$ cat src/rtl/host_chirp_responder.sv
// USB host-side high-speed chirp handshake over ULPI: SE0 reset, device K detection, K/J chirp train, switch to HS.
// Optional macro HOST_CHIRP_TIMEOUT_EN adds a DET_K timeout that falls back to full speed (FS_DONE).
module host_chirp_responder #(
  parameter logic [7:0]  FUN_CTRL_SE0   = 8'h50,
  parameter logic [7:0]  FUN_CTRL_CHIRP = 8'h54,
  parameter logic [7:0]  FUN_CTRL_HS    = 8'h40,
  parameter logic [15:0] T_SE0_MIN      = 16'd25,
  parameter logic [15:0] T_CHIRPK_MIN   = 16'd25,
  parameter logic [15:0] T_CHIRP        = 16'd500,
  parameter logic [2:0]  N_PAIRS        = 3'd3
) (
  input  logic       CLK_60M,
  input  logic       NRST_A_USB,
  input  logic       READY,
  input  logic [1:0] LINESTATE,
  output logic       REG_EN,
  output logic       REG_RW,
  output logic [5:0] REG_ADDR,
  output logic [7:0] REG_DATA_I,
  input  logic       REG_DONE,
  input  logic       REG_FAIL,
  output logic [7:0] TX_DATA,
  output logic       TX_START_END,
  input  logic       TX_FAIL,
  output logic       DONE_HS,
  output logic       DONE_FS,
  output logic       ERR,
  output logic [7:0] STATE
);

  localparam logic [5:0] ADDR_FUN_CTRL = 6'h04;
  localparam logic [7:0] CHIRP_K_BYTE  = 8'h00;
  localparam logic [7:0] CHIRP_J_BYTE  = 8'hFF;
  localparam logic [1:0] LS_SE0        = 2'b00;
  localparam logic [1:0] LS_K          = 2'b10;
  localparam logic [2:0] PRESCALE_LAST = 3'd5;
`ifdef HOST_CHIRP_TIMEOUT_EN
  localparam logic [15:0] T_DETK_TIMEOUT = 16'd20000;
`endif

  typedef enum logic [3:0] {
    S_INIT       = 4'd0,
    S_WR_SE0     = 4'd1,
    S_WAIT_WR    = 4'd2,
    S_HOLD_SE0   = 4'd3,
    S_DET_K      = 4'd4,
    S_WAIT_K_END = 4'd5,
    S_WR_CHIRP   = 4'd6,
    S_TX_START   = 4'd7,
    S_TX_K       = 4'd8,
    S_TX_J       = 4'd9,
    S_TX_END     = 4'd10,
    S_WR_HS      = 4'd11,
    S_HS_DONE    = 4'd12,
    S_FAIL       = 4'd13
`ifdef HOST_CHIRP_TIMEOUT_EN
    , S_FS_DONE  = 4'd14
`endif
  } state_e;

  state_e      state_q, state_d;
  state_e      ret_q, ret_d;
  logic [2:0]  pre_q;
  logic [15:0] tcnt_q, tcnt_d;
  logic [2:0]  pair_q, pair_d;
  logic        tick;
  logic        tcnt_clr;
  logic        chirp_done;
  logic        terminal;

  assign tick       = (pre_q == PRESCALE_LAST);
  // A chirp ends on the tick that completes its T_CHIRP-th tick, so back-to-back chirps stay tick-aligned.
  assign chirp_done = tick && (tcnt_q >= (T_CHIRP - 16'd1));

`ifdef HOST_CHIRP_TIMEOUT_EN
  logic [15:0] to_cnt_q, to_cnt_d;
  assign terminal = (state_q == S_HS_DONE) || (state_q == S_FAIL) || (state_q == S_FS_DONE);
`else
  assign terminal = (state_q == S_HS_DONE) || (state_q == S_FAIL);
`endif

  always_ff @(posedge CLK_60M or negedge NRST_A_USB) begin
    if (!NRST_A_USB) begin
      state_q <= S_INIT;
      ret_q   <= S_INIT;
      pre_q   <= '0;
      tcnt_q  <= '0;
      pair_q  <= '0;
    end else begin
      // NOTE: non-blocking assignments here so every register samples pre-edge values of the others.
      state_q <= state_d;
      ret_q   <= ret_d;
      pre_q   <= tick ? 3'd0 : pre_q + 3'd1;
      tcnt_q  <= tcnt_d;
      pair_q  <= pair_d;
    end
  end

  always_comb begin
    // NOTE: defaults first so no path through the case leaves a signal unassigned (no latches).
    state_d  = state_q;
    ret_d    = ret_q;
    pair_d   = pair_q;
    tcnt_clr = 1'b0;
    case (state_q)
      S_INIT: begin
        pair_d = '0;
        if (READY) state_d = S_WR_SE0;
      end
      S_WR_SE0: begin
        ret_d   = S_HOLD_SE0;
        state_d = S_WAIT_WR;
      end
      S_WAIT_WR: begin
        if (REG_FAIL)      state_d = S_FAIL;
        else if (REG_DONE) state_d = ret_q;
      end
      S_HOLD_SE0: begin
        if (tcnt_q >= T_SE0_MIN)     state_d  = S_DET_K;
        else if (LINESTATE != LS_SE0) tcnt_clr = 1'b1;
      end
      S_DET_K: begin
        if (tcnt_q >= T_CHIRPK_MIN) state_d = S_WAIT_K_END;
`ifdef HOST_CHIRP_TIMEOUT_EN
        else if (to_cnt_q >= T_DETK_TIMEOUT) state_d = S_FS_DONE;
`endif
        else if (LINESTATE != LS_K) tcnt_clr = 1'b1;
      end
      S_WAIT_K_END: begin
        if (LINESTATE != LS_K) state_d = S_WR_CHIRP;
      end
      S_WR_CHIRP: begin
        ret_d   = S_TX_START;
        state_d = S_WAIT_WR;
      end
      S_TX_START: begin
        state_d = TX_FAIL ? S_FAIL : S_TX_K;
      end
      S_TX_K: begin
        if (TX_FAIL)         state_d = S_FAIL;
        else if (chirp_done) state_d = S_TX_J;
      end
      S_TX_J: begin
        if (TX_FAIL) begin
          state_d = S_FAIL;
        end else if (chirp_done) begin
          pair_d  = pair_q + 3'd1;
          state_d = ((pair_q + 3'd1) == N_PAIRS) ? S_TX_END : S_TX_K;
        end
      end
      S_TX_END: begin
        state_d = TX_FAIL ? S_FAIL : S_WR_HS;
      end
      S_WR_HS: begin
        ret_d   = S_HS_DONE;
        state_d = S_WAIT_WR;
      end
      S_HS_DONE: state_d = S_HS_DONE;
      S_FAIL:    state_d = S_FAIL;
`ifdef HOST_CHIRP_TIMEOUT_EN
      S_FS_DONE: state_d = S_FS_DONE;
`endif
      default:   state_d = S_INIT;
    endcase

    // Losing the link abandons any handshake in progress; terminal results are kept.
    if (!READY && !terminal && (state_q != S_INIT)) begin
      state_d = S_INIT;
      pair_d  = '0;
    end
  end

  always_comb begin
    tcnt_d = tcnt_q;
    if ((state_d != state_q) || tcnt_clr) tcnt_d = '0;
    else if (tick && (tcnt_q != 16'hFFFF)) tcnt_d = tcnt_q + 16'd1;
  end

`ifdef HOST_CHIRP_TIMEOUT_EN
  // Elapsed DET_K time, deliberately blind to LINESTATE so K glitches cannot postpone the fallback.
  always_comb begin
    to_cnt_d = to_cnt_q;
    if (state_d != state_q) to_cnt_d = '0;
    else if ((state_q == S_DET_K) && tick && (to_cnt_q != 16'hFFFF)) to_cnt_d = to_cnt_q + 16'd1;
  end

  always_ff @(posedge CLK_60M or negedge NRST_A_USB) begin
    if (!NRST_A_USB) to_cnt_q <= '0;
    else             to_cnt_q <= to_cnt_d;
  end
`endif

  always_comb begin
    REG_EN       = 1'b0;
    REG_RW       = 1'b0;
    REG_ADDR     = '0;
    REG_DATA_I   = '0;
    TX_DATA      = '0;
    TX_START_END = 1'b0;
    DONE_HS      = 1'b0;
    DONE_FS      = 1'b0;
    ERR          = 1'b0;
    case (state_q)
      S_WR_SE0: begin
        REG_EN = 1'b1; REG_RW = 1'b1; REG_ADDR = ADDR_FUN_CTRL; REG_DATA_I = FUN_CTRL_SE0;
      end
      S_WR_CHIRP: begin
        REG_EN = 1'b1; REG_RW = 1'b1; REG_ADDR = ADDR_FUN_CTRL; REG_DATA_I = FUN_CTRL_CHIRP;
      end
      S_WR_HS: begin
        REG_EN = 1'b1; REG_RW = 1'b1; REG_ADDR = ADDR_FUN_CTRL; REG_DATA_I = FUN_CTRL_HS;
      end
      S_TX_START: begin
        TX_START_END = 1'b1;
        TX_DATA      = CHIRP_K_BYTE;
      end
      S_TX_K:    TX_DATA      = CHIRP_K_BYTE;
      S_TX_J:    TX_DATA      = CHIRP_J_BYTE;
      S_TX_END:  TX_START_END = 1'b1;
      S_HS_DONE: DONE_HS      = 1'b1;
      S_FAIL:    ERR          = 1'b1;
`ifdef HOST_CHIRP_TIMEOUT_EN
      S_FS_DONE: DONE_FS      = 1'b1;
`endif
      default: ;
    endcase
  end

  assign STATE = {4'd0, state_q};

endmodule

$ cat config.mk
export PLATFORM = asap7
export DESIGN_NAME = host_chirp_responder
export DESIGN_NICKNAME = d
export VERILOG_FILES = /design/src/rtl/host_chirp_responder.sv
export SDC_FILE = /design/constraint.sdc
export NUM_CORES = 1
export LEC_CHECK = 0
export BUFFER_PORTS_ARGS = -buffer_cell BUFx4_ASAP7_75t_R
export CORE_UTILIZATION = 57
export CORNER = WC
export DETAILED_ROUTE_END_ITERATION = 12
export HOLD_SLACK_MARGIN = 5.0
export PLACE_DENSITY = 0.93
export SLEW_MARGIN = 10
export SYNTH_ARGS = -nofsm -noshare
export SYNTH_HDL_FRONTEND = slang
export SYNTH_SLANG_ARGS = --single-unit
$ cat constraint.sdc
# times in ps, capacitances in fF
create_clock -name CLK_60M -period 670 [get_ports CLK_60M]
set_clock_uncertainty 15 [all_clocks]
set_input_delay 0 -clock CLK_60M [delete_from_list [all_inputs] [get_ports CLK_60M]]
set_output_delay 0 -clock CLK_60M [all_outputs]
set_load 2 [all_outputs]
$ cat asap7_excerpts/config.mk
# Some lines of asap7/config.mk
# A value set with ?= is a default, which the design's own settings replace.
export DONT_USE_CELLS          = *x1p*_ASAP7* *xp*_ASAP7*
export DONT_USE_CELLS          += SDF* ICG*
export MIN_ROUTING_LAYER       ?= M2
export MIN_CLK_ROUTING_LAYER   ?= M4
export MAX_ROUTING_LAYER       ?= M7
$ cat asap7_excerpts/tech.lef
# Some lines of asap7/lef/asap7_tech_1x_201209.lef
LAYER M1
  TYPE ROUTING ;
  DIRECTION VERTICAL ;
  PITCH 0.036 ;
  WIDTH 0.018 ;
END M1
LAYER M2
  TYPE ROUTING ;
  DIRECTION HORIZONTAL ;
  WIDTH 0.018 ;
  PITCH 0.045 0.036 ;
END M2
LAYER M3
  TYPE ROUTING ;
  DIRECTION VERTICAL ;
  PITCH 0.036 ;
  WIDTH 0.018 ;
END M3
LAYER M4
  TYPE ROUTING ;
  DIRECTION HORIZONTAL ;
  PITCH 0.048 ;
  WIDTH 0.024 ;
END M4
LAYER M5
  TYPE ROUTING ;
  DIRECTION VERTICAL ;
  PITCH 0.048 ;
  WIDTH 0.024 ;
END M5
LAYER M6
  TYPE ROUTING ;
  DIRECTION HORIZONTAL ;
  PITCH 0.064 ;
  WIDTH 0.032 ;
END M6
LAYER M7
  TYPE ROUTING ;
  DIRECTION VERTICAL ;
  PITCH 0.064 ;
  WIDTH 0.032 ;
  TYPE ROUTING ;
  DIRECTION VERTICAL ;
END M7
# Some lines of asap7/lef/asap7sc7p5t_28_R_1x_220121a.lef
SITE asap7sc7p5t
  CLASS CORE ;
  SIZE 0.054 BY 0.270 ;
END asap7sc7p5t
$ cat asap7_excerpts/setRC.tcl
# Some lines of asap7/setRC.tcl
# kohm/um and fF/um, for estimates until the routed wires are extracted.
set_layer_rc -layer M2 -resistance 4.62311E-02 -capacitance 1.84542E-01
set_layer_rc -layer M3 -resistance 3.63251E-02 -capacitance 1.53955E-01
set_layer_rc -layer M4 -resistance 2.03083E-02 -capacitance 1.89434E-01
set_layer_rc -layer M5 -resistance 1.93005E-02 -capacitance 1.71593E-01
set_layer_rc -layer M6 -resistance 1.18619E-02 -capacitance 1.76146E-01
set_layer_rc -layer M7 -resistance 1.25311E-02 -capacitance 1.47030E-01
set_wire_rc -signal -resistance 3.23151E-02 -capacitance 1.73323E-01
set_wire_rc -clock -resistance 5.13971E-02 -capacitance 1.44549E-01
$ cat asap7_excerpts/cells.lib
/* An excerpt, not the whole library; the values are those that the flow read. It holds, for a
   selection of cell families, the type with the most instances after synthesis of run 1. Some cells
   of the worst setup path after layout of run 1 are included. Delay tables are given for some arcs
   of that path, cut to the rows and columns near its slews and loads. Of an arc's conditions, only
   those that set its delay on the path are kept. All files have the units and conditions of the
   first. Other cells, attributes and tables are omitted. */
/* asap7/lib/NLDM/asap7sc7p5t_INVBUF_RVT_SS_nldm_220122.lib.gz */
library (asap7sc7p5t_INVBUF_RVT_SS_nldm_211120) {
  delay_model : table_lookup;
  capacitive_load_unit (1,ff);
  leakage_power_unit : "1pW";
  time_unit : "1ps";
  voltage_unit : "1V";
  nom_temperature : 100;
  nom_voltage : 0.63;
  operating_conditions (PVT_0P63V_100C) {
    process : 1;
    temperature : 100;
    voltage : 0.63;
  }
  lu_table_template (delay_template_7x7_x1) {
    variable_1 : input_net_transition;
    variable_2 : total_output_net_capacitance;
  }
  cell (BUFx2_ASAP7_75t_R) {
    area : 0.0729;
    leakage_power () {
      value : 1885.9;
    }
    pin (Y) {
      direction : output;
      function : "A";
      timing () {
        related_pin : "A";
        timing_sense : positive_unate;
        timing_type : combinational;
        cell_rise (delay_template_7x7_x1) {
          index_1 ("80, 160, 320");
          index_2 ("2.88, 5.76, 11.52");
          values ( \
            "52.3365, 62.1418, 80.8792", \
            "66.7068, 76.5867, 95.437", \
            "86.3696, 96.8407, 115.442" \
          );
        }
      }
    }
    pin (A) {
      direction : input;
      capacitance : 0.5065;
    }
  }
  cell (INVx11_ASAP7_75t_R) {
    area : 0.18954;
    pin (Y) {
      direction : output;
      function : "!A";
      timing () {
        related_pin : "A";
        timing_sense : negative_unate;
        timing_type : combinational;
        cell_fall (delay_template_7x7_x1) {
          index_1 ("80, 160");
          index_2 ("5.76, 11.52");
          values ( \
            "21.0451, 27.8324", \
            "28.0138, 37.4788" \
          );
        }
      }
    }
    pin (A) {
      direction : input;
      capacitance : 5.8646;
    }
  }
  cell (INVx1_ASAP7_75t_R) {
    area : 0.04374;
    leakage_power () {
      value : 707.158;
    }
    pin (Y) {
      direction : output;
      function : "!A";
    }
    pin (A) {
      direction : input;
      capacitance : 0.578766;
    }
  }
}
/* asap7/lib/NLDM/asap7sc7p5t_OA_RVT_SS_nldm_211120.lib.gz */
library (asap7sc7p5t_OA_RVT_SS_nldm_211120) {
  lu_table_template (delay_template_7x7_x1) {
    variable_1 : input_net_transition;
    variable_2 : total_output_net_capacitance;
  }
  cell (OA211x2_ASAP7_75t_R) {
    area : 0.11664;
    pin (Y) {
      direction : output;
      function : "(A1 * B * C) + (A2 * B * C)";
      timing () {
        related_pin : "C";
        timing_sense : positive_unate;
        timing_type : combinational;
        when : "(A1 * A2 * B)";
        cell_fall (delay_template_7x7_x1) {
          index_1 ("10, 20, 40");
          index_2 ("1.44, 2.88");
          values ( \
            "56.8892, 63.1709", \
            "60.2558, 66.5479", \
            "67.6786, 73.9354" \
          );
        }
      }
    }
    pin (A1) {
      direction : input;
      capacitance : 0.452518;
    }
    pin (A2) {
      direction : input;
      capacitance : 0.481403;
    }
    pin (B) {
      direction : input;
      capacitance : 0.364942;
    }
    pin (C) {
      direction : input;
      capacitance : 0.375156;
    }
  }
  cell (OA21x2_ASAP7_75t_R) {
    area : 0.10206;
    leakage_power () {
      value : 2495.68;
    }
    pin (Y) {
      direction : output;
      function : "(A1 * B) + (A2 * B)";
    }
    pin (A1) {
      direction : input;
      capacitance : 0.513005;
    }
    pin (A2) {
      direction : input;
      capacitance : 0.542924;
    }
    pin (B) {
      direction : input;
      capacitance : 0.531608;
    }
  }
  cell (OAI21x1_ASAP7_75t_R) {
    area : 0.11664;
    pin (Y) {
      direction : output;
      function : "(!A1 * !A2) + (!B)";
      timing () {
        related_pin : "A1";
        timing_sense : negative_unate;
        timing_type : combinational;
        cell_rise (delay_template_7x7_x1) {
          index_1 ("20, 40");
          index_2 ("0.72, 1.44");
          values ( \
            "19.5484, 24.2141", \
            "24.8917, 30.4295" \
          );
        }
      }
    }
    pin (A1) {
      direction : input;
      capacitance : 1.02824;
    }
    pin (A2) {
      direction : input;
      capacitance : 0.874367;
    }
    pin (B) {
      direction : input;
      capacitance : 1.16756;
    }
  }
}
/* asap7/lib/NLDM/asap7sc7p5t_SEQ_RVT_SS_nldm_220123.lib */
library (asap7sc7p5t_SEQ_RVT_SS_nldm_220123) {
  lu_table_template (delay_template_7x7) {
    variable_1 : input_net_transition;
    variable_2 : total_output_net_capacitance;
  }
  cell (DFFASRHQNx1_ASAP7_75t_R) {
    area : 0.37908;
    leakage_power () {
      value : 4004.39;
    }
    pin (QN) {
      direction : output;
      function : "IQN";
      timing () {
        related_pin : "CLK";
        timing_sense : non_unate;
        timing_type : rising_edge;
        cell_rise (delay_template_7x7) {
          index_1 ("40, 80");
          index_2 ("2.88, 5.76, 11.52, 23.04");
          values ( \
            "109.524, 131.846, 170.7, 245.036", \
            "120.426, 142.748, 181.592, 255.913" \
          );
        }
      }
    }
    pin (CLK) {
      direction : input;
      capacitance : 0.433982;
    }
    pin (D) {
      direction : input;
      capacitance : 0.527811;
    }
    pin (RESETN) {
      direction : input;
      capacitance : 0.704025;
    }
    pin (SETN) {
      direction : input;
      capacitance : 1.02641;
    }
    ff (IQN,IQNN) {
      clear : "!SETN";
      clocked_on : "CLK";
      next_state : "!D";
      preset : "!RESETN";
    }
  }
}
/* asap7/lib/NLDM/asap7sc7p5t_SIMPLE_RVT_SS_nldm_211120.lib.gz */
library (asap7sc7p5t_SIMPLE_RVT_SS_nldm_211120) {
  lu_table_template (delay_template_7x7_x1) {
    variable_1 : input_net_transition;
    variable_2 : total_output_net_capacitance;
  }
  cell (AND3x1_ASAP7_75t_R) {
    area : 0.08748;
    leakage_power () {
      value : 1507.8;
    }
    pin (Y) {
      direction : output;
      function : "(A * B * C)";
    }
    pin (A) {
      direction : input;
      capacitance : 0.548668;
    }
    pin (B) {
      direction : input;
      capacitance : 0.511133;
    }
    pin (C) {
      direction : input;
      capacitance : 0.510343;
    }
  }
  cell (AND4x2_ASAP7_75t_R) {
    area : 0.11664;
    pin (Y) {
      direction : output;
      function : "(A * B * C * D)";
      timing () {
        related_pin : "B";
        timing_sense : positive_unate;
        timing_type : combinational;
        cell_rise (delay_template_7x7_x1) {
          index_1 ("20, 40");
          index_2 ("5.76, 11.52");
          values ( \
            "73.0195, 93.6572", \
            "77.7386, 98.3469" \
          );
        }
      }
    }
    pin (A) {
      direction : input;
      capacitance : 0.551918;
    }
    pin (B) {
      direction : input;
      capacitance : 0.510145;
    }
    pin (C) {
      direction : input;
      capacitance : 0.506516;
    }
    pin (D) {
      direction : input;
      capacitance : 0.524189;
    }
  }
  cell (OR2x2_ASAP7_75t_R) {
    area : 0.08748;
    pin (Y) {
      direction : output;
      function : "(A) + (B)";
      timing () {
        related_pin : "A";
        timing_sense : positive_unate;
        timing_type : combinational;
        cell_fall (delay_template_7x7_x1) {
          index_1 ("5, 10, 20");
          index_2 ("1.44, 2.88, 5.76");
          values ( \
            "35.482, 40.6937, 49.3193", \
            "36.8618, 42.101, 50.722", \
            "39.4118, 44.6492, 53.2617" \
          );
        }
      }
    }
    pin (A) {
      direction : input;
      capacitance : 0.473034;
    }
    pin (B) {
      direction : input;
      capacitance : 0.486821;
    }
  }
}
Yosys cells after proc, flatten, opt, wreduce, memory -nomap -nowiden

Index checks and enable logic that the tools add are counted.

$mul: 0
Equality and inequality tests: 20
Reductions and logical operators: 17
Div/mod/pow operators: 0
Mux-type cells: 35
Shift-type cells: 0
Bitwise operators: 0
$add $sub $neg: 3
$lt $le $gt $ge: 2

Operator list:

| cell                  | number |
|---|---|
| $pmux 4 s12           | 1 |
| $mux 4                | 11 |
| $mux 16               | 2 |
| $eq 4x4->1 const B    | 6 |
| $mux 3                | 7 |
| $pmux 7 s3            | 1 |
| $add 16x1->16 const B | 1 |
| $eq 4x3->1 const B    | 4 |
| $ge 16x5->1 const B   | 1 |
| $ge 16x9->1 const B   | 1 |
| $ne 16x16->1 const B  | 1 |
| $pmux 4 s3            | 1 |
| $eq 4x2->1 const B    | 2 |
| $mux 1                | 8 |
| $mux 8                | 1 |
| $add 3x1->3 const B   | 2 |
| $ne 3x3->1 const B    | 2 |
| $pmux 3 s2            | 1 |
| $reduce_bool 3->1     | 2 |
| $eq 4x1->1 const B    | 1 |
| $logic_and 1x1->1     | 4 |
| $logic_not 4->1       | 1 |
| $ne 4x4->1            | 1 |
| $reduce_bool 2->1     | 2 |
| 11 further kinds      | 13 |

RAM bits: 0
Bits of input ports: 8
Word-level logic and storage cells: 82
Memories: 0
Bits in read-only memories: 0
Output and inout bits: 36
Latch bits: 0
Flip-flop bits (word level): 30

Depth between registers and ports, before layout

Gate-level depths: netlist of run 1.

Word-level depth: 10
Gate-level depth with buffers: 10
Depth with buffers taken out: 7

Least setup slack after synthesis of run 1

OpenSTA, ideal clock, no wires.

Kind: register to register
From: register tcnt_q[12]
To: register tcnt_q[10]
Data required time: 619.0 ps
Cell stages (with the launch flop): 10
Library setup time: 36.0 ps
Buffers on the path: 2
Arrival time: 505.6 ps
Setup slack: 113.5 ps
Clock period less this slack: 556.5 ps
Cells stage by stage: DFFASRHQNx1 -> AND4x1 -> AND4x2 -> AOI21x1 -> OA33x2 -> BUFx4f -> XNOR2x1 -> AND4x2 -> BUFx6f -> AND4x2

Word-level cells in the longest chain between the ends: 9
Elaborated cells between the ends (all ways): 20
Classes of those cells: order compare: 2; eq/ne: 2; mux: 12; reduce/logical: 4

RTL lines:

| what                                                | RTL line | RTL |
|---|---|---|
| start: declaration                                  | 64       | `logic [15:0] tcnt_q, tcnt_d;` |
| start signal: assignment                            | 94       | `tcnt_q <= tcnt_d;` |
| $ge 16x9->1                                         | 73       | `assign chirp_done = tick && (tcnt_q >= (T_CHIRP - 16'd1));` |
| $logic_and 1x1->1                                   | 73       |  |
| $mux 4, on equally long branches                    | 141, 146 |  |
| $mux 4, on equally long branches                    | 140, 144 |  |
| $pmux 4 s12 *                                       | 105      | `case (state_q)` |
| $mux 4 *                                            | 167      | `if (!READY && !terminal && (state_q != S_INIT)) begin` |
| net state_d[2]                                      | 61       | `state_e state_q, state_d;` |
| $ne 4x4->1 *                                        | 175      | `if ((state_d != state_q) \|\| tcnt_clr) tcnt_d = '0;` |
| $logic_or 1x1->1 *                                  | 175      |  |
| $mux 16 / $reduce_bool 2->1 (equally long branches) | --       |  |

The timed path passes the listed nets; every way through them passes the cells marked *.
A chain may end at the register's enable or synchronous reset.

Final worst setup path of run 1

From: register state_q[0]
To: register tcnt_q[1]

Word-level cells in the longest chain between the ends: 9
Elaborated cells between the ends (all ways): 37
Classes of those cells: eq/ne: 14; mux: 14; reduce/logical: 9

RTL lines:

| what                                                                | RTL line | RTL |
|---|---|---|
| start: declaration                                                  | 61       |  |
| start signal: assignment                                            | 91       | `state_q <= state_d;` |
| parallel branches: the longest is 7 deep, another holds $pmux 4 s12 | --       |  |
| $logic_or 1x1->1 *                                                  | 175      |  |
| $mux 16 / $reduce_bool 2->1 (equally long branches)                 | --       |  |

Mark *: on every way between the ends.

Cells and area after synthesis of run 1, for the excerpt's cell types

Instances and area:

| cell type        | number | area (um2) |
|---|---|---|
| BUFx2            | 31     | 2.260 |
| DFFASRHQNx1      | 29     | 10.993 |
| AND3x1           | 20     | 1.750 |
| INVx1            | 17     | 0.744 |
| OA21x2           | 16     | 1.633 |
| OAI21x1          | 7      | 0.816 |
| OR2x2            | 7      | 0.612 |
| AND4x2           | 6      | 0.700 |
| OA211x2          | 6      | 0.700 |
| INVx11           | 1      | 0.190 |
| other types (35) | 125    | 14.011 |
| total            | 265    | 34.409 |

Cell delays on the worst setup path of the routed design of run 1

Loads are pin plus wire capacitance. Wire resistance can move a delay away from a plain table lookup.

Kind: register to register
Launch clock arrival: 74.5 ps

Arc by arc:

| cell type   | timing arc | edges        | wire delay to the input (ps) | slew at the input (ps) | output load (fF) | cell delay (ps) | output arrival (ps) |
|---|---|---|---|---|---|---|---|
| DFFASRHQNx1 | CLK to QN  | rise to rise | 0.0                          | 47.4                   | 7.80             | 147.1           | 221.6 |
| BUFx2       | A to Y     | rise to rise | 1.1                          | 133.2                  | 11.30            | 89.1            | 311.8 |
| INVx11      | A to Y     | rise to fall | 1.5                          | 90.7                   | 7.29             | 23.5            | 336.8 |
| OA211x2     | C to Y     | fall to fall | 0.2                          | 27.3                   | 0.57             | 59.2            | 396.2 |
| OA21x2      | A2 to Y    | fall to fall | 0.0                          | 21.7                   | 1.15             | 39.7            | 435.9 |
| OR2x2       | A to Y     | fall to fall | 0.1                          | 16.1                   | 2.48             | 42.1            | 478.1 |
| OAI21x1     | A1 to Y    | fall to rise | 0.2                          | 23.0                   | 0.60             | 19.6            | 497.8 |
| AND4x2      | B to Y     | rise to rise | 0.0                          | 24.0                   | 11.02            | 91.7            | 589.6 |
| AND4x2      | A to Y     | rise to rise | 2.2                          | 96.3                   | 0.62             | 67.7            | 659.5 |

Arrival time: 659.5 ps
Data required time: 701.2 ps
Setup slack: 41.7 ps

==> metrics.log, run 1 <==
INFO  metric worst_r2r_path_depth = 8
INFO  metric wl_m4 = around 94 µm
INFO  metric hp-class = input port to flip-flop
INFO  metric fin_tns_setup = 0 ps
INFO  metric required_time_of_the_critical_path = between 700 and 800 ps
INFO  metric m3_wirelength = slightly above 300 µm
INFO  metric antenna-diode-count = 0
INFO  metric p_per_area = ~5100 mW/mm²
INFO  metric leakagePower = 482 nW
INFO  metric max_freq = around 1.6 GHz
INFO  metric worst-endpoint-arrival = 660 ps
INFO  metric yosysTopAreaCell = DFFASRHQNx1
INFO  metric min_period_over_period = 93.8%
INFO  metric nets = 322
INFO  metric row_count = 28
INFO  metric seq_area_frac_synth = 31.9%
INFO  metric synthesis.yosys.warnings = 1
INFO  metric setup_viol = 0
INFO  metric asyncSetResetFlopFracSynth = 100%
INFO  metric clock_pin_slew_on_the_worst_setup_and_hold_paths = ~47 ps
INFO  metric dieWidth = between 9 and 10 µm
INFO  metric synth-main-ff-cell = DFFASRHQNx1
INFO  metric num_vias = 2557
INFO  metric wirelength = around 650 µm
INFO  metric start_util = roughly three fifths
INFO  metric slew_headroom = around 39%
INFO  metric die_area = 95.4 µm²
INFO  metric global_route.usage.total = 8.46%
INFO  metric place_congestion = approximately 0.58
INFO  metric vias_per_cell = 6.89
INFO  metric layout-drive-gt1-share = around 42%
INFO  metric clockBufferDepth = 2
INFO  metric finalHoldViolations = 0
INFO  metric synth_area_leaders = DFFASRHQNx1 (32%), BUFx2 (6.6%), AND3x1 (5.1%), OA21x2 (4.7%), AND2x2 (4.1%)
INFO  metric slew_violations = 0
INFO  metric synthDominantCellAreaShare = between 30% and 40%
INFO  metric layout-area-overhead-vs-synth = 13.3%
INFO  metric dr.pass1.iters = 4
INFO  metric most_numerous_cell_in_the_yosys_netlist = BUFx2
INFO  metric timing.critical_path.from_type = flip-flop
INFO  metric cts.repair_timing.setup_buffer_count = 0
INFO  metric grt_first_pass_wirelength = 1070 µm
INFO  metric dp.final_hpwl = 485 µm
INFO  metric critical_path_class = flip-flop to flip-flop
INFO  metric drt-m2-wl = ~230 µm
INFO  metric antenna_violating_nets_post_route = 0
INFO  metric comb_power_share = between 60 and 70%
INFO  metric post_synth_instance_area = between 30 and 40 µm²
INFO  metric hold_slack = about 12 ps
INFO  metric netlist_instances = ~270
INFO  metric crit_end_element = flip-flop
INFO  metric final.min_clock_period = between 600 and 700 ps
INFO  metric vertical_die_dimension = 9.77 µm
INFO  metric cts_sinks = 29
INFO  metric cts_root_buffer = BUFx2
INFO  metric postSynthAreaPerCell = 0.130 µm²
INFO  metric cap_viol_max_count = 0
INFO  metric io_pins = between 40 and 50
INFO  metric maximum_number_of_pins_on_one_net_before_global_route_repair = 30
INFO  metric synth.lib_cells_used.distinct = 45
INFO  metric sequential_cell_area = 11.0 µm²
INFO  metric share_clk_of_total_power = between 15 and 20%
INFO  metric cp_max_fo = 16
INFO  metric pint = between 100 and 150 µW
INFO  metric worst_margin_slew = around 200 ps
INFO  metric power.sequential.fraction = about a fifth
INFO  metric first_global_vias = around 2300
INFO  metric drt_iter0_markers = between 40 and 50
INFO  metric detail_route.wl_per_cell = ~1.7 µm
INFO  metric synth-seq-cells = 29
INFO  metric total_switching_power = slightly above 90 µW
INFO  metric globalRoute.totalOverflow = 0
INFO  metric worst_vdd_rail_ir_drop = roughly 2 mV
INFO  metric tritoncts = done
INFO  metric worstHoldPathCells = 3
INFO  metric sw_frac_of_total = 46.1%
INFO  metric drc = 0
INFO  metric multi_input_area = ~19 µm²
INFO  metric clk_latency = 75 ps
INFO  metric synth.cells.most_frequent = BUFx2 (31), DFFASRHQNx1 (29), AND3x1 (20), INVx1 (17)
INFO  metric number_of_levels_the_h_tree_was_split_into = 2
INFO  metric placeableCoreArea = slightly below 60 µm²
INFO  metric clock_buffer_count_from_cts = 5
INFO  metric run_status = complete, no violations
INFO  metric io_buffers = 28
INFO  metric fillerInstances = between 300 and 400
INFO  metric rsz0062_at_grt = false
-- critical path, cell delays in order (launching register included) --
cell and delay [ps]:
DFFASRHQNx1 147, BUFx2 89, INVx11 24, OA211x2 59, OA21x2 40, OR2x2 42, OAI21x1 20, AND4x2 92
AND4x2 68
-- state kept, by name (all words and copies together) (netlist names) --
name,flops
tcnt_q,16
pair_q,3
pre_q,3
state_q,4
ret_q,3
-- layout make-up --
cell class,count,area share (%)
multi-input cells,176,48.6
flip-flops and latches,29,28.2
repair buffers,39,9.38
tie cells,44,4.93
well taps,56,4.19
inverters,19,2.54
clock buffers,7,1.98
clock inverters,1,0.224
-- metal layers --
layer	share of wire (%)	vias up	global-route usage (%)
M6	0	0	0
M1	-	967	-
M5	3.3	0	2.27
M4	15	25	2.93
M2	35	1351	20.3
M7	0	-	0
M3	47	214	15.9
-- stage by stage --
stage	total power, mW	cells	area, µm²	worst slack [ps]	util (%)
after floorplan	0.161	307	36.2	113	-
after global placement	0.168	357	37.7	59.3	64.6
after global routing	0.208	371	39.0	24.4	66.8
after detailed placement	0.169	357	37.7	50.6	64.6
final	0.201	371	39.0	41.7	66.8
after CTS	0.201	371	39.0	43.4	66.8
-- what timing repair did --
item                      4_1_cts  5_1_grt
hold endpoints to repair       32        0
gates resized for setup         0        0
hold buffers                    6        0
-- cells in the final DEF (no fill, tap or decap), drive strengths merged, types with 8 or more instances in the layout --
cell type / synthesis / final
BUF: 39 / 46
AND3: 31 / 31
DFFASRHQN: 29 / 29
TIEHI: 1 / 29
INV: 19 / 20
AND2: 17 / 17
OA21: 16 / 16
TIELO: 1 / 15
AND4: 13 / 13
AO21: 12 / 12
OR3: 10 / 10
AOI21: 8 / 8
NOR2: 8 / 8
-- power by group through the flow --
stage          Sequential (mW)  Combinational [mW]  Clock (mW)
5_1_grt                 0.0398               0.136      0.0323
2_1_floorplan           0.0376               0.124           0
3_5_place_dp            0.0401               0.129           0
6_report                0.0394               0.131      0.0308
3_3_place_gp            0.0400               0.128           0
4_1_cts                 0.0392               0.130      0.0312
-- logic make-up after synthesis --
kind of cell	after synthesis	synth area share [%]
simple gates	102	29.1
compound gates	62	20.3
buf+inv	58	12.8
flops	29	31.9
xor+xnor	12	5.64
other cells	2	0.254
-- worst paths after layout --
kind / startpoint / endpoint / slack, ps
worst max-delay path: state_q[0]$_DFF_PN0_ / tcnt_q[1]$_DFFE_PN0P_ / 42
max in group asynchronous: NRST_A_USB / tcnt_q[5]$_DFFE_PN0P_ / 574
min in group asynchronous: NRST_A_USB / ret_q[3]$_DFFE_PN0P_ / 13
worst min register to register: pre_q[0]$_DFF_PN0_ / pre_q[0]$_DFF_PN0_ / 72
worst min-delay path: READY / state_q[0]$_DFF_PN0_ / 12
worst max register to register: state_q[0]$_DFF_PN0_ / tcnt_q[1]$_DFFE_PN0P_ / 42
No activity file was read; power rests on OpenSTA's default activity.
==> inputs of run 2 (changes only) <==
Settings changed: CORE_UTILIZATION 57 to 62, PLACE_DENSITY 0.93 to 0.95.
Clock period 670 ps to 750 ps, I/O delays scaled along.
==> metrics.log, run 2 (synthesized netlist as in run 1, its figures left out) <==
INFO  metric run_status = complete, no violations
INFO  metric vertical_die_dimension = around 9.4 µm
INFO  metric max_freq = ~1.6 GHz
INFO  metric antenna_violating_nets_post_route = 0
INFO  metric dieWidth = between 9 and 10 µm
INFO  metric crit_end_element = flip-flop
INFO  metric drt-m2-wl = around 220 µm
INFO  metric place_congestion = 0.564
INFO  metric detail_route.wl_per_cell = 1.76 µm
INFO  metric p_per_area = approximately 4600 mW/mm²
INFO  metric min_period_over_period = 83.9%
INFO  metric layout-area-overhead-vs-synth = 13.4%
INFO  metric start_util = a little under two thirds
INFO  metric row_count = 27
INFO  metric cap_viol_max_count = 0
INFO  metric io_buffers = 28
INFO  metric critPathMaxStageDelay = 140 ps
INFO  metric sw_frac_of_total = between 40% and 50%
INFO  metric fin_tns_setup = 0 ps
INFO  metric maximum_number_of_pins_on_one_net_before_global_route_repair = 30
INFO  metric hp-class = input port to asynchronous set/reset pin
INFO  metric clk_latency = 76 ps
INFO  metric layout.cells.most_common_list = DFFASRHQNx1 (29), TIEHIx1 (29), BUFx4 (28)
INFO  metric globalRoute.totalOverflow = 0
INFO  metric leakagePower = between 400 and 500 nW
INFO  metric antenna-diode-count = 0
INFO  metric final.min_clock_period = between 600 and 700 ps
INFO  metric rsz0062_at_grt = false
INFO  metric finalHoldViolations = 0
INFO  metric number_of_levels_the_h_tree_was_split_into = 2
INFO  metric placed_area = roughly 38 µm²
INFO  metric layout-drive-gt1-share = a little over two fifths
INFO  metric largest-register = tcnt_q
INFO  metric comb_power_share = between 60% and 70%
INFO  metric clock_pin_slew_on_the_worst_setup_and_hold_paths = around 50 ps
INFO  metric cts_root_buffer = BUFx2
INFO  metric slew_headroom = a little under two fifths
INFO  metric wl_m4 = around 86 µm
INFO  metric slew_violations = 0
INFO  metric total_switching_power = 83.2 µW
INFO  metric timing.critical_path.cells = BUFx2 -> INVx11 -> OA211x2 -> OA21x2 -> OR2x2 -> OAI21x1 -> AND4x2 -> AND4x2
INFO  metric wirelength = ~650 µm
INFO  metric global_route.usage.total = a little under a tenth
INFO  metric layout_top_registers = tcnt_q: 16 flops, state_q: 4 flops
INFO  metric placeableCoreArea = 53.9 µm²
INFO  metric cp_max_fo = 16
INFO  metric clockBufferDepth = 2
INFO  metric vias_per_cell = ~7.0
INFO  metric post_cts_resize_count = 0
INFO  metric worst_vdd_rail_ir_drop = roughly 1.5 mV
INFO  metric worst-endpoint-arrival = about 660 ps
INFO  metric io_pins = 44
INFO  metric largest_reg_flops = 16
INFO  metric grt_first_pass_wirelength = between 1000 and 1500 µm
INFO  metric setup_ws = 121 ps
INFO  metric number_of_buffers_inserted_by_hold_repair_at_cts = 6
INFO  metric share_clk_of_total_power = between 15 and 20%
INFO  metric pint = ~96 µW
INFO  metric postLayoutCellArea = slightly below 40 µm²
INFO  metric worst_r2r_path_depth = 8
INFO  metric timing.critical_path.mode_cell = AND4x2
INFO  metric clock_buffer_count_from_cts = 5
INFO  metric required_time_of_the_critical_path = just under 800 ps
INFO  metric dr.pass1.iters = 2
INFO  metric critical_path_class = flip-flop to flip-flop
INFO  metric die_area = slightly below 90 µm²
INFO  metric cts_sinks = 29
INFO  metric first_global_vias = roughly 2400
INFO  metric dp.final_hpwl = approximately 480 µm
INFO  metric num_vias = 2584
INFO  metric m3_wirelength = around 320 µm
INFO  metric drt_iter0_markers = 64
INFO  metric cpMaxStageDelayCell = DFFASRHQNx1
INFO  metric timing.critical_path.from_type = flip-flop
INFO  metric worst_margin_slew = about 200 ps
INFO  metric cts.repair_timing.setup_buffer_count = 0
INFO  metric setup_viol = 0
INFO  metric tritoncts = done
INFO  metric power.sequential.fraction = 19.4%
INFO  metric drc = 0
INFO  metric final_core_utilization = slightly above 70%
INFO  metric nets = approximately 320
INFO  metric worst_slack_at_placement = 137 ps
[run 2: through the flow]
stage	power (mW)	cells	hold slack [ps]
3_3_place_gp	0.150	355	13.5
4_1_cts	0.180	369	6.28
5_1_grt	0.187	370	15.9
6_report	0.180	370	13.9
2_1_floorplan	0.144	307	-43.2
3_5_place_dp	0.151	355	13.6
[run 2: power by group through the flow]
stage / registers (mW) / clock network [mW] / logic (mW)
floorplan: 0.0336 / 0 / 0.111
global placement: 0.0354 / 0 / 0.115
detailed placement: 0.0357 / 0 / 0.116
CTS: 0.0349 / 0.0283 / 0.117
global route: 0.0353 / 0.0294 / 0.122
finish: 0.0350 / 0.0278 / 0.117
[run 2: area by class of cell]
type,count,area [µm²]
inverters,19,0.991
clock buffers,7,0.773
flip-flops and latches,29,11.0
multi-input cells,176,18.9
tie cells,44,1.92
well taps,54,1.57
repair buffers,40,3.73
clock inverters,1,0.0875
fillers,297,14.9
[run 2: per-layer routing]
layer	track usage, %	up-vias	share of wire (%)
M1	-	968	-
M2	19.4	1389	33
M3	18.6	195	49
M4	3.42	32	13
M5	3.33	0	4.3
M6	0	0	0
M7	0	-	0
[run 2: worst max-delay path, delay by kind of cell, from the launching register on]
kind,cells,cell delay [ps]
AO/OA/AOI/OAI,3,120
buffers and inverters,2,114
flip-flops,1,140
AND/OR/NAND/NOR,3,202
[run 2: worst paths after layout]
kind	slack, ps	startpoint	end
max in group asynchronous	650	NRST_A_USB	tcnt_q[9]$_DFFE_PN0P_
min in group CLK_60M	29	TX_FAIL	state_q[2]$_DFF_PN0_
setup / recovery	121	state_q[0]$_DFF_PN0_	tcnt_q[13]$_DFFE_PN0P_
setup reg to reg	121	state_q[0]$_DFF_PN0_	tcnt_q[13]$_DFFE_PN0P_
hold reg to reg	71	pre_q[0]$_DFF_PN0_	pre_q[0]$_DFF_PN0_
hold / removal	14	NRST_A_USB	ret_q[3]$_DFFE_PN0P_
==> inputs of run 3 (changes only) <==
Settings changed: CORE_UTILIZATION 62 to 52, PLACE_DENSITY 0.95 to 0.9.
Clock period 750 ps to 520 ps, I/O delays scaled along.
==> metrics.log, run 3 (synthesized netlist as in run 1, its figures left out) <==
INFO  metric rsz0062_at_grt = true
INFO  metric pint = around 170 µW
INFO  metric setup_viol = 15
INFO  metric io_buffers = 28
INFO  metric hp-class = input port to flip-flop
INFO  metric min_period_over_period = 103%
INFO  metric drc = 0
INFO  metric wirelength = 729 µm
INFO  metric globalRoute.totalOverflow = 0
INFO  metric place_congestion = just under 0.6
INFO  metric vertical_die_dimension = just over 10 µm
INFO  metric crit_end_element = flip-flop
INFO  metric sw_frac_of_total = 43.2%
INFO  metric finalHoldViolations = 0
INFO  metric global_route.usage.total = 9.02%
INFO  metric number_of_levels_the_h_tree_was_split_into = 2
INFO  metric share_clk_of_total_power = 10.1%
INFO  metric grt_first_pass_wirelength = roughly 1200 µm
INFO  metric critPathMaxStageDelay = between 100 and 150 ps
INFO  metric fillerInstances = 330
INFO  metric antenna-diode-count = 0
INFO  metric maximum_number_of_pins_on_one_net_before_global_route_repair = 30
INFO  metric timing.critical_path.cells = BUFx3 -> INVx11 -> AND4x1 -> AND3x4 -> AO21x1 -> OR4x1 -> AND4x2 -> BUFx6f -> AND4x2
INFO  metric clk_latency = 74 ps
INFO  metric setup_ws = -13.1 ps
INFO  metric tritoncts = done
INFO  metric cp_max_fo = 8
INFO  metric clockBufferDepth = 2
INFO  metric total_switching_power = around 130 µW
INFO  metric layout.cells.most_common_list = BUFx2 (60), DFFASRHQNx1 (29), TIEHIx1 (29)
INFO  metric critical_path_class = flip-flop to flip-flop
INFO  metric clock_buffer_count_from_cts = 5
INFO  metric drt_iter0_markers = 73
INFO  metric final_power = 306 µW
INFO  metric dp.final_hpwl = 546 µm
INFO  metric layout-drive-gt1-share = between 50% and 60%
INFO  metric violated_checks = setup timing
INFO  metric io_pins = 44
INFO  metric start_util = ~54%
INFO  metric antenna_violating_nets_post_route = 0
INFO  metric worst-endpoint-arrival = around 560 ps
INFO  metric placed_area = around 42 µm²
INFO  metric cts_root_buffer = BUFx2
INFO  metric comb_power_share = approximately three quarters
INFO  metric worst_slack_at_placement = -45.2 ps
INFO  metric max_freq = 1.88 GHz
INFO  metric detail_route.wl_per_cell = 1.69 µm
INFO  metric largest-register = tcnt_q
INFO  metric final.min_clock_period = between 500 and 600 ps
INFO  metric cpMaxStageDelayCell = DFFASRHQNx1
INFO  metric layout_top_registers = tcnt_q: 16 flops, state_q: 4 flops
INFO  metric slew_violations = 0
INFO  metric cap_viol_max_count = 0
INFO  metric timing.critical_path.mode_cell = AND4x2
INFO  metric p_per_area = roughly 7000 mW/mm²
INFO  metric row_count = 29
INFO  metric largest_reg_flops = 16
INFO  metric dieWidth = 10.1 µm
INFO  metric postLayoutCellArea = approximately 44 µm²
INFO  metric vias_per_cell = around 6.6
INFO  metric worst_margin_slew = just under 200 ps
INFO  metric num_vias = 2832
INFO  metric worst_vdd_rail_ir_drop = 2.57 mV
INFO  metric final_core_utilization = slightly below 70%
INFO  metric die_area = slightly above 100 µm²
INFO  metric required_time_of_the_critical_path = ~550 ps
INFO  metric slew_headroom = roughly two fifths
INFO  metric nets = approximately 380
INFO  metric run_status = finished with violations
INFO  metric power.sequential.fraction = 15.1%
INFO  metric dr.pass1.iters = 4
INFO  metric layout_commonest_cell = BUFx2
INFO  metric timing.critical_path.from_type = flip-flop
INFO  metric fin_tns_setup = -78.6 ps
INFO  metric layout-area-overhead-vs-synth = 27.1%
INFO  metric clock_pin_slew_on_the_worst_setup_and_hold_paths = between 30 and 40 ps
INFO  metric cts_sinks = 29
INFO  metric first_global_vias = roughly 2700
INFO  metric placeableCoreArea = 63.4 µm²
INFO  metric leakagePower = between 500 and 600 nW
==> run 3: cell types whose count changed in the layout (fill, tap and decap cells not counted), sizes merged <==
cell  delta
OA21     +1
INV      -1
BUF     +57
==> run 3: worst max-delay path: cells and delay by family, from the launching register on <==
family	cells	cell delay [ps]
compound gates	1	36
flops	1	120
buf+inv	3	101
simple gates	5	231
==> run 3: metrics by stage <==
| step | cells | hold WS [ps] |
|---|---|---|
| finish | 431 | 14.1 |
| CTS | 431 | 11.2 |
| detailed placement | 412 | 13.8 |
| floorplan | 307 | -43.2 |
| global placement | 412 | 13.1 |
| global route | 431 | 8.56 |
==> run 3: per-layer routing <==
layer	wire length [µm]	vias to the layer above	share of wire (%)	track usage, %
M1	-	1086	-	-
M2	238	1470	33	20.1
M3	360	248	49	18.3
M4	109	26	15	3.04
M5	20	2	2.7	2.37
M6	0	0	0	0
M7	0	-	0	0
==> run 3: worst paths after layout <==
kind	startpoint	to	slack (ps)	cells past startpoint
worst max register to register	state_q[0]$_DFF_PN0_	tcnt_q[2]$_DFFE_PN0P_	-13	9
worst min-delay path	READY	state_q[0]$_DFF_PN0_	14	3
min in group asynchronous	NRST_A_USB	tcnt_q[3]$_DFFE_PN0P_	18	4
worst min register to register	pre_q[0]$_DFF_PN0_	pre_q[0]$_DFF_PN0_	92	1
worst max-delay path	state_q[0]$_DFF_PN0_	tcnt_q[2]$_DFFE_PN0P_	-13	9
max in group asynchronous	NRST_A_USB	state_q[1]$_DFF_PN0_	422	4
==> run 3: what timing repair did <==
item                                    in CTS  in global routing
gates cloned                                 1                  0
endpoints found under the hold margin       31                  0
resized for setup                            1                  2
hold buffers                                 5                  0
setup buffers                                6                  0
pin swaps                                    3                  0
endpoints found under the setup margin      17                 17
==> run 3: layout make-up <==
cell class,count,area [µm²],area share (%)
repair buffers,97,8.46,19.3
multi-input cells,177,19.0,43.5
tie cells,44,1.92,4.40
inverters,19,1.02,2.33
clock buffers,7,0.612,1.40
flip-flops and latches,29,11.0,25.1
well taps,58,1.69,3.87
==> run 3: power by group through the flow <==
| stage | sequential, mW | combinational, mW | clock (mW) |
|---|---|---|---|
| after detailed placement | 0.0478 | 0.205 | 0 |
| final | 0.0462 | 0.229 | 0.0308 |
| after global placement | 0.0476 | 0.202 | 0 |
| after floorplan | 0.0481 | 0.160 | 0 |
| after global routing | 0.0465 | 0.238 | 0.0331 |
| after CTS | 0.0462 | 0.227 | 0.0311 |
